### src/rtl/bit_stream_serializer_if.sv
// Word-load handshake and serial output bundle for bit_stream_serializer.
// The master is the word source and the slave is the serializer.
interface bit_stream_serializer_if #(
  parameter int WIDTH = 8
);
  logic [WIDTH-1:0] load_data;
  logic             load_valid;
  logic             load_ready;
  logic             ser_bit;
  logic             bit_valid;
  logic             busy;
  logic             frame_done;

  modport master (
    output load_data, load_valid,
    input  load_ready, ser_bit, bit_valid, busy, frame_done
  );

  modport slave (
    input  load_data, load_valid,
    output load_ready, ser_bit, bit_valid, busy, frame_done
  );
endinterface

### src/rtl/bit_stream_serializer.sv
// Parallel-to-serial front end: accepts WIDTH-bit words and streams them bit by bit,
// with gap-free reload on the final clock of a word.
module bit_stream_serializer #(
  parameter int WIDTH      = 8,
  parameter bit MSB_FIRST  = 1'b1,
  parameter int BIT_CYCLES = 1,
  parameter bit IDLE_BIT   = 1'b0
) (
  input  logic clk,
  input  logic reset,
  bit_stream_serializer_if.slave bus
);
  localparam int BW = (WIDTH > 1) ? $clog2(WIDTH) : 1;
  localparam int CW = (BIT_CYCLES > 1) ? $clog2(BIT_CYCLES) : 1;
  localparam logic [BW-1:0] LAST_BIT = BW'(WIDTH - 1);
  localparam logic [CW-1:0] LAST_CYC = CW'(BIT_CYCLES - 1);

  typedef enum logic {
    S_IDLE,
    S_SHIFT
  } state_t;

  state_t           r_state;
  logic [WIDTH-1:0] r_shift;
  logic [BW-1:0]    r_bit_cnt;
  logic [CW-1:0]    r_cyc_cnt;
  logic             r_ser_bit;
  logic             r_bit_valid;
  logic             r_busy;

  logic             w_last;
  logic             w_ready;
  logic             w_accept;
  logic [WIDTH-1:0] w_shifted;
  logic             w_next_bit;
  logic             w_first_bit;

  assign w_last   = (r_state == S_SHIFT) && (r_bit_cnt == LAST_BIT) && (r_cyc_cnt == LAST_CYC);
  assign w_ready  = !reset && ((r_state == S_IDLE) || w_last);
  assign w_accept = w_ready && bus.load_valid;

  always_comb begin
    w_shifted   = '0;
    w_next_bit  = 1'b0;
    w_first_bit = 1'b0;
    if (MSB_FIRST) begin
      w_shifted   = {r_shift[WIDTH-2:0], 1'b0};
      w_next_bit  = w_shifted[WIDTH-1];
      w_first_bit = bus.load_data[WIDTH-1];
    end else begin
      w_shifted   = {1'b0, r_shift[WIDTH-1:1]};
      w_next_bit  = w_shifted[0];
      w_first_bit = bus.load_data[0];
    end
  end

  always_ff @(posedge clk) begin
    if (reset) begin
      r_state     <= S_IDLE;
      r_shift     <= '0;
      r_bit_cnt   <= '0;
      r_cyc_cnt   <= '0;
      r_ser_bit   <= IDLE_BIT;
      r_bit_valid <= 1'b0;
      r_busy      <= 1'b0;
    end else if (w_accept) begin
      // Covers both the idle load and the gap-free reload on the final clock.
      r_state     <= S_SHIFT;
      r_shift     <= bus.load_data;
      r_bit_cnt   <= '0;
      r_cyc_cnt   <= '0;
      r_ser_bit   <= w_first_bit;
      r_bit_valid <= 1'b1;
      r_busy      <= 1'b1;
    end else if (r_state == S_SHIFT) begin
      if (w_last) begin
        r_state     <= S_IDLE;
        r_bit_cnt   <= '0;
        r_cyc_cnt   <= '0;
        r_ser_bit   <= IDLE_BIT;
        r_bit_valid <= 1'b0;
        r_busy      <= 1'b0;
      end else if (r_cyc_cnt == LAST_CYC) begin
        r_shift   <= w_shifted;
        r_ser_bit <= w_next_bit;
        r_bit_cnt <= r_bit_cnt + 1'b1;
        r_cyc_cnt <= '0;
      end else begin
        r_cyc_cnt <= r_cyc_cnt + 1'b1;
      end
    end
  end

  assign bus.load_ready = w_ready;
  assign bus.ser_bit    = r_ser_bit;
  assign bus.bit_valid  = r_bit_valid;
  assign bus.busy       = r_busy;
  assign bus.frame_done = w_last && !reset;
endmodule

### src/flat_wrapper.sv
// flat-port wrapper written by rule: the top's interface ports become plain ports
module bit_stream_serializer_flat 
#(
  parameter int WIDTH      = 8,
  parameter bit MSB_FIRST  = 1'b1,
  parameter int BIT_CYCLES = 1,
  parameter bit IDLE_BIT   = 1'b0
)
  (clk, reset, bus_load_data, bus_load_valid, bus_load_ready, bus_ser_bit, bus_bit_valid, bus_busy, bus_frame_done);
  bit_stream_serializer_if #(.WIDTH(WIDTH)) bus_i ();
  input  logic clk;
  input  logic reset;
  input wire logic [$bits(bus_i.load_data)-1:0] bus_load_data;
  input wire logic [$bits(bus_i.load_valid)-1:0] bus_load_valid;
  output wire logic [$bits(bus_i.load_ready)-1:0] bus_load_ready;
  output wire logic [$bits(bus_i.ser_bit)-1:0] bus_ser_bit;
  output wire logic [$bits(bus_i.bit_valid)-1:0] bus_bit_valid;
  output wire logic [$bits(bus_i.busy)-1:0] bus_busy;
  output wire logic [$bits(bus_i.frame_done)-1:0] bus_frame_done;
  assign bus_i.load_data = bus_load_data;
  assign bus_i.load_valid = bus_load_valid;
  assign bus_load_ready = bus_i.load_ready;
  assign bus_ser_bit = bus_i.ser_bit;
  assign bus_bit_valid = bus_i.bit_valid;
  assign bus_busy = bus_i.busy;
  assign bus_frame_done = bus_i.frame_done;
  bit_stream_serializer #(.WIDTH(WIDTH), .MSB_FIRST(MSB_FIRST), .BIT_CYCLES(BIT_CYCLES), .IDLE_BIT(IDLE_BIT)) u_core (.clk(clk), .reset(reset), .bus(bus_i));
endmodule
### config.mk
export PLATFORM = ihp-sg13g2
export DESIGN_NAME = bit_stream_serializer_flat
export DESIGN_NICKNAME = d
export VERILOG_FILES = /design/src/rtl/bit_stream_serializer_if.sv /design/src/rtl/bit_stream_serializer.sv /design/src/flat_wrapper.sv
export SDC_FILE = /design/constraint.sdc
export NUM_CORES = 1
export LEC_CHECK = 0
export ABC_AREA = 1
export BUFFER_PORTS_ARGS = -buffer_cell sg13g2_buf_2
export CAP_MARGIN = 20
export CORE_UTILIZATION = 30
export DETAILED_ROUTE_END_ITERATION = 8
export GPL_TIMING_DRIVEN = 0
export PLACE_DENSITY = 0.51
export SLEW_MARGIN = 20
export SYNTH_ARGS = -nofsm -noshare
export SYNTH_HDL_FRONTEND = slang
export SYNTH_SLANG_ARGS = --single-unit
export TNS_END_PERCENT = 10
### constraint.sdc
create_clock -name clk -period 2.1 [get_ports clk]
set_clock_uncertainty 0.1 [all_clocks]
set_input_delay 0 -clock clk [delete_from_list [all_inputs] [get_ports clk]]
set_output_delay 0 -clock clk [all_outputs]
set_load 0.02 [all_outputs]
## Yosys cells after proc, flatten, opt, wreduce, memory -nomap -nowiden

Index checks and enable logic that the tools add are counted.

| cells by class | value |
|---|---|
| add/subtract/negate cells | 2 |
| eq/ne operators | 5 |
| muxes and demuxes | 18 |
| bitwise operators | 2 |
| reductions and logical operators | 14 |

Operators with widths:

| cell | number |
|---|---|
| 2-to-1 mux 7 bit | 4 |
| 2-to-1 mux 1 bit | 12 |
| 2-to-1 mux 3 bit | 2 |
| inequality test 2 bit (second input constant) | 3 |
| AND reduction 2 bit | 3 |
| logical AND 1 bit | 5 |
| nonzero test 2 bit | 2 |
| adder 3 x 1 -> 3 bit (second input constant) | 1 |
| == test 3 bit (second input constant) | 1 |
| inequality test 3 bit (second input constant) | 1 |
| AND reduction 3 bit | 1 |
| NOT 1 bit | 2 |
| OR reduction 2 bit | 1 |
| adder 1 bit (second input constant) | 1 |
| logical NOT 1 bit | 1 |
| logical OR 1 bit | 1 |

| word-level totals | value |
|---|---|
| flip-flop bits (word level) | 14 |
| input bits | 11 |
| logic and storage cells | 47 |

## Depth between registers and ports, before layout

Gate-level depths: netlist of the first run.

| depth | value |
|---|---|
| word-level depth | 8 |
| gate-level depth with buffers | 7 |

## Least setup slack after synthesis of the first run

OpenSTA, ideal clock, no wires.

| path | value |
|---|---|
| path type | register to register |
| from | register u_core.r_bit_cnt[0] |
| to | register u_core.r_shift[0] |
| library setup time | 0.121 ns |
| arrival | 0.694 ns |
| data required time | 1.879 ns |
| path slack | 1.186 ns |
| cell stages (with the launch flop) | 7 |
| buffers on the path | 0 |
| period minus slack after synthesis | 0.914 ns |
| path through | dfrbpq_1 nand3_1 nand2_2 nand3_1 inv_2 nand2_1 a21oi_2 |

| between the ends | value |
|---|---|
| longest elaborated chain between the ends | 8 |

RTL lines:

| item | line | source |
|---|---|---|
| start, declared | bit_stream_serializer.sv:25 | `logic [BW-1:0] r_bit_cnt;` |
| start signal, assigned | bit_stream_serializer.sv:86 | `r_bit_cnt <= r_bit_cnt + 1'b1;` |
| == test 3 bit (*) | bit_stream_serializer.sv:38 | `assign w_last = (r_state == S_SHIFT) && (r_bit_cnt == LAST_BIT) && (r_cyc_cnt == LAST_CYC);` |
| logical AND 1 bit (*) (2 in series) | bit_stream_serializer.sv:38 |  |
| logical OR 1 bit | bit_stream_serializer.sv:39 | `assign w_ready = !reset && ((r_state == S_IDLE) \|\| w_last);` |
| logical AND 1 bit | bit_stream_serializer.sv:39 |  |
| logical AND 1 bit | bit_stream_serializer.sv:40 | `assign w_accept = w_ready && bus.load_valid;` |
| inequality test 2 bit (no line) / nonzero test 2 bit (equally long branches) | n/a |  |
| AND reduction 3 bit (no line) | n/a |  |
| end signal, assigned | bit_stream_serializer.sv:69 | `r_shift <= bus.load_data;` |
| end signal, assigned | bit_stream_serializer.sv:84 | `r_shift <= w_shifted;` |
| end, declared | bit_stream_serializer.sv:24 | `logic [WIDTH-1:0] r_shift;` |

Mark *: on every way between the ends. The rest lies on a longest branch, timed or not.
A chain may end at the register's enable or synchronous reset.

## Worst setup path after layout of the first run

Same ends and word-level chain as after synthesis.

==> impl_metrics.tcl, run 1 <==
set metrics [dict create \
    slew_violations 0 \
    worst-path-buf-inv 3 \
    power_leakage_nw 160.0 \
    ff2ff_path_depth 8 \
    yosysUniqueCellTypes 19 \
    critical-path-top-delay-family "buffers and inverters" \
    h-tree-depth 1 \
    first_pass_iters 3 \
    nWellTaps 0 \
    place_congestion 0.4712 \
    r2r-end "u_core.r_shift[0]" \
    port_buffers 14 \
    drv_fanout 0 \
    critPathMaxFanout 8 \
    final_common_cell "nand2_1" \
    dp_hpwl_um 1847 \
    min_from "u_core.bus.bit_valid" \
    yosysWarnings 1 \
    drc_errors 0 \
    post-route-util_pct 41.52 \
    nets 147 \
    clk_latency_ps 180 \
    drtIter0Drc 16 \
    cp_slowest_cell "dlygate4sd3_1" \
    startpoint_type "register" \
    dieWidth_um 100.9 \
    diodes 0 \
    via_count 647 \
    ys_seq_elements 13 \
    drive_gt1_share_pct 19.26 \
    crit_path_max_incr_delay_ps 370 \
    rows 17 \
    grt_util_all_layers_pct 3.680 \
    hold_path.class "reg -> reg" \
    drt_wl_total_um 2454 \
    timing.rr.start "u_core.r_bit_cnt[0]" \
    hold_viol_final 0 \
    postCtsSetupRepairBufs 0 \
    finalCriticalPeriod_ps 1555 \
    fin_crit_sh_pct 74.06 \
    startpoint "u_core.r_bit_cnt[0]" \
    cts_sinks 13 \
    cp_common_cell "nand3_1" \
    ios 16 \
    grt_pass1_vias 703 \
    ff2ff_setup_slack_ps 540 \
    hold_depth 2 \
    vdd_drop_max_mv 5.192 \
    post_drt_via_cell_ratio 4.793 \
    cts_tree "done" \
    initial_utilization_pct 31.06 \
    power.density_nw_per_um2 287.3 \
    root_buffer "buf_2" \
    final_cell_mix "nand2_1 (27), buf_2 (19), nor2b_1 (13), dfrbpq_1 (13), tiehi (13)" \
    numCtsBuffers 3 \
    crit_chain "nand3_1, nand2_2, buf_1, nand3_1, inv_2, nand2_1, a21oi_2, dlygate4sd3_1" \
    tns_ps 0 \
    syn-cell-area_um2 1303 \
    rsz0062_at_grt "false" \
    post_drt_wl_per_cell_um 18.18 \
    fillers 272 \
    cp-end-kind "register" \
    setup_viol 0 \
    drtAntennaViolNets 0 \
    grt_first_pass_wirelength_um 4132 \
    ys_seq_area_share_pct 48.89 \
    maxSlewHeadroom_pct 93.36 \
    cap_viol_max_count 0 \
    grt_max_degree 9 \
    fmax_mhz 643.0 \
    overflow 0 \
    avgSynthCellArea_um2 14.32 \
    cp_data_required_time_ps 2070 \
    status "finished clean" \
    core-area_um2 4195 \
    arrival_ps 1520 \
    syn_to_final_growth_pct 33.70 \
    clockBufferDepth 2 \
    min_delay_worst_endpoint "u_core.bus.bit_valid" \
    clk_pin_slew_worst_paths_ps 80 \
    die_h_um 100.9 \
    antenna_found_initial 0 \
    tightestPinTransition_ps 166.6 \
    die_area_um2 10180 \
    crit_type "reg -> reg" \
    netlist_instances 91 \
]
==> worst min-delay path: cells and delay by family (launching register included) <==
family | cells | cell delay (ps)
simple gates | 2 | 80
flops | 1 | 200
==> cells by family after synthesis <==
logic type / after synthesis / synth area share [%]
flops: 13 / 48.89
buf+inv: 12 / 7.521
other cells: 1 / 0.5571
simple gates: 61 / 39.42
compound gates: 4 / 3.618
==> metal layers <==
metal	track usage, %	vias to the layer above	routed length [µm]
Metal3	5.903	4	1072
Metal4	0	0	26
Metal2	9.272	267	1355
Metal1	-	376	-
Metal5	0	-	0
==> final cells by class <==
cell class | instances | area, µm² | area share [%]
sequential | 13 | 636.9 | 36.56
clock buffer | 3 | 27.22 | 1.563
multi-input combinational | 65 | 560.6 | 32.19
timing repair buffer | 28 | 319.3 | 18.33
clock inverter | 1 | 5.443 | 0.3125
buffer | 4 | 48.99 | 2.813
inverter | 8 | 48.99 | 2.813
tie | 13 | 94.35 | 5.417
==> cells in the mapped netlist <==
| library cell | n | area share (%) |
|---|---|---|
| a21o_1 | 1 | 0.97 |
| a21oi_2 | 1 | 1.1 |
| a22oi_1 | 1 | 0.83 |
| buf_1 | 1 | 0.56 |
| buf_2 | 2 | 1.4 |
| buf_8 | 1 | 1.8 |
| dfrbpq_1 | 13 | 49 |
| inv_1 | 5 | 2.1 |
| inv_2 | 3 | 1.7 |
| nand2_1 | 27 | 15 |
| nand2_2 | 1 | 0.84 |
| nand2b_1 | 1 | 0.70 |
| nand3_1 | 5 | 3.5 |
| nand4_1 | 8 | 6.7 |
| nor2_1 | 5 | 2.8 |
| nor2_2 | 1 | 0.84 |
| nor2b_1 | 13 | 9.1 |
| o21ai_1 | 1 | 0.70 |
| tiehi | 1 | 0.56 |
==> sequential cells by signal (all words and copies together), names as in the netlist <==
register / cells
u_core.r_shift: 7
u_core.r_bit_cnt: 3
u_core.bus.bit_valid: 1
u_core.bus.ser_bit: 1
u_core.r_state: 1
==> power breakdown <==
group	total (mW)	internal, mW	switching (mW)
clock	0.0849	0.0303	0.0544
combinational	0.0655	0.0334	0.0321
sequential	0.350	0.345	0.00486
==> through the flow <==
step,total power [mW],setup WS (ps),hold slack [ps],instance area [µm²],std cells
global placement,0.4099,1048,82.71,1517,117
floorplan,0.3911,1186,-50.10,1390,103
finish,0.5005,544.8,211.7,1742,135
CTS,0.5044,531.5,217.9,1742,135
detailed placement,0.4124,926.1,84.95,1546,121
global route,0.5259,404.9,246.1,1742,135
==> worst max-delay path by stage <==
| stage | slack (ps) | to | cells after the start |
|---|---|---|---|
| 2_1_floorplan | 1190 | u_core.r_shift[0] | 6 |
| 3_3_place_gp | 1050 | u_core.r_shift[0] | 6 |
| 3_5_place_dp | 930 | u_core.r_shift[0] | 7 |
| 4_1_cts | 530 | u_core.r_shift[0] | 8 |
| 5_1_grt | 400 | u_core.r_shift[0] | 8 |
| 6_report | 540 | u_core.r_shift[0] | 8 |
==> what timing repair did <==
item	CTS	global route
hold endpoints to repair	12	0
gates resized for setup	0	0
hold buffers	10	0
setup endpoints to repair	0	0
Power figures use the tool's default switching activity.
==> run 2, diff against run 1 <==
==> constraint.sdc (replaced) <==
create_clock -name clk -period 1.5 [get_ports clk]
set_clock_uncertainty 0.1 [all_clocks]
set_input_delay 0 -clock clk [delete_from_list [all_inputs] [get_ports clk]]
set_output_delay 0 -clock clk [all_outputs]
set_load 0.02 [all_outputs]
==> run 2 against run 1 <==
Design area stayed put. Final cell count stayed put. Flip-flop and latch count stayed put. Total power increased by 40%. First-iteration DRC count is 19% higher. Hold slack is essentially flat. Count of clock-buffer cells in the layout unchanged. Combinational power is 41% higher. Clock power grew 40%. Largest power group unchanged.
==> impl_metrics.tcl, run 2 (same netlist as run 1, synthesis figures left out) <==
set metrics [dict create \
    status "finished clean" \
    nets 147 \
    grt_util_all_layers_pct 3.700 \
    cap_viol_max_count 0 \
    tightestPinTransition_ps 167.1 \
    die_h_um 100.9 \
    maxSlewHeadroom_pct 93.33 \
    drtIter0Drc 19 \
    post_drt_wl_per_cell_um 18.45 \
    first_pass_iters 3 \
    hold_depth 2 \
    drv_fanout 0 \
    via_count 651 \
    h-tree-depth 1 \
    fmax_mhz 760.5 \
    post_drt_via_cell_ratio 4.822 \
    core-area_um2 4195 \
    ff2ff_setup_slack_ps 310 \
    clk_latency_ps 180 \
    drive_gt1_share_pct 19.26 \
    cp-end-kind "register" \
    critPathMaxFanout 8 \
    arrival_ps 1280 \
    startpoint_type "input port" \
    place_congestion 0.4712 \
    antenna_found_initial 0 \
    grt_pass1_vias 697 \
    crit_chain "dlygate4sd3_1, buf_2, inv_2, buf_1, buf_2, buf_1, nand4_1, nand2_1, nand2_1, nand2_1" \
    overflow 0 \
    diodes 0 \
    clockBufferDepth 2 \
    worst-path-buf-inv 6 \
    ios 16 \
    largest_register_ffs 7 \
    timing.rr.start "u_core.r_bit_cnt[0]" \
    min_delay_worst_endpoint "u_core.bus.bit_valid" \
    drtAntennaViolNets 0 \
    final_area_um2 1742 \
    vdd_drop_max_mv 7.293 \
    power_leakage_nw 159.6 \
    final_common_cell "nand2_1" \
    numCtsBuffers 3 \
    crit_path_max_incr_delay_ps 370 \
    postCtsSetupRepairBufs 0 \
    top_register "u_core.r_shift" \
    slew_violations 0 \
    clk_pin_slew_worst_paths_ps 80 \
    grt_max_degree 9 \
    critical-path-top-delay-family "buffers and inverters" \
    dp_hpwl_um 1847 \
    dpl_cell_area_um2 1546 \
    initial_utilization_pct 31.06 \
    cts_resized 0 \
    cts_tree "done" \
    crit_type "in -> reg" \
    dieWidth_um 100.9 \
    cts_sinks 13 \
    power.density_nw_per_um2 402.6 \
    final_cell_mix "nand2_1 (27), buf_2 (19), nor2b_1 (13), dfrbpq_1 (13), tiehi (13)" \
    drc_errors 0 \
    rows 17 \
    die_area_um2 10180 \
    r2r-end "u_core.r_shift[0]" \
    hold_slack_ps 211.7 \
    setup_viol 0 \
    fin_crit_sh_pct 87.66 \
    hold_path.class "reg -> reg" \
    top_regs "u_core.r_shift (7), u_core.r_bit_cnt (3)" \
    syn_to_final_growth_pct 33.70 \
    root_buffer "buf_2" \
    ff2ff_path_depth 7 \
    hold_viol_final 0 \
    drt_wl_total_um 2491 \
    cp_common_cell "nand2_1" \
    min_from "u_core.bus.bit_valid" \
    worst_slack_ps 185.2 \
    rsz0062_at_grt "false" \
    cp_slowest_cell "dlygate4sd3_1" \
    pre_cts_ws_ps 326.1 \
    nWellTaps 0 \
    port_buffers 14 \
    fillers 275 \
    grt_first_pass_wirelength_um 4147 \
    cp_data_required_time_ps 1460 \
    finalCriticalPeriod_ps 1315 \
    tns_ps 0 \
]
-- run 2: power breakdown --
| group | switching (mW) | internal [mW] | total (mW) |
|---|---|---|---|
| registers | 0.00678 | 0.483 | 0.490 |
| clock network | 0.0764 | 0.0424 | 0.119 |
| logic | 0.0451 | 0.0471 | 0.0922 |
-- run 2: tightest hold or removal path, delay by kind of cell, from the launching register on --
kind / cells / cell delay (ps)
and+or+nand+nor: 2 / 80
DFF: 1 / 200
-- run 2: what timing repair did --
item	4_1_cts	5_1_grt
hold endpoints to repair	12	0
hold buffers	10	0
setup endpoints to repair	0	0
-- run 2: worst max-delay path by stage --
stage	startpoint	cells after the start	endpoint
after floorplan	u_core.r_bit_cnt[0]	6	u_core.r_shift[0]
after global placement	u_core.r_bit_cnt[0]	6	u_core.r_shift[0]
after detailed placement	u_core.r_bit_cnt[0]	7	u_core.r_shift[0]
after CTS	reset	10	u_core.bus.ser_bit
after global routing	reset	10	u_core.bus.ser_bit
final	reset	10	u_core.bus.ser_bit
-- run 2: metrics by stage --
stage	cells	power (mW)	util [%]
6_report	135	0.7013	41.52
5_1_grt	135	0.7367	41.52
4_1_cts	135	0.7066	41.52
3_5_place_dp	121	0.5774	36.85
3_3_place_gp	117	0.5738	36.16
2_1_floorplan	103	0.5476	-
-- run 2: per-layer routing --
metal / track usage, % / wire length, µm
Metal2: 9.368 / 1392
Metal3: 5.903 / 1086
Metal4: 0 / 11
Metal5: 0 / 0
-- run 2: final cells by class --
| cell class | count | area [µm²] | share of cell area, % |
|---|---|---|---|
| multi-input cells | 65 | 560.6 | 32.19 |
| repair buffers | 28 | 319.3 | 18.33 |
| plain buffers | 4 | 48.99 | 2.813 |
| clock buffers | 3 | 27.22 | 1.563 |
| tie cells | 13 | 94.35 | 5.417 |
| inverters | 8 | 48.99 | 2.813 |
| clock inverters | 1 | 5.443 | 0.3125 |
| flip-flops and latches | 13 | 636.9 | 36.56 |
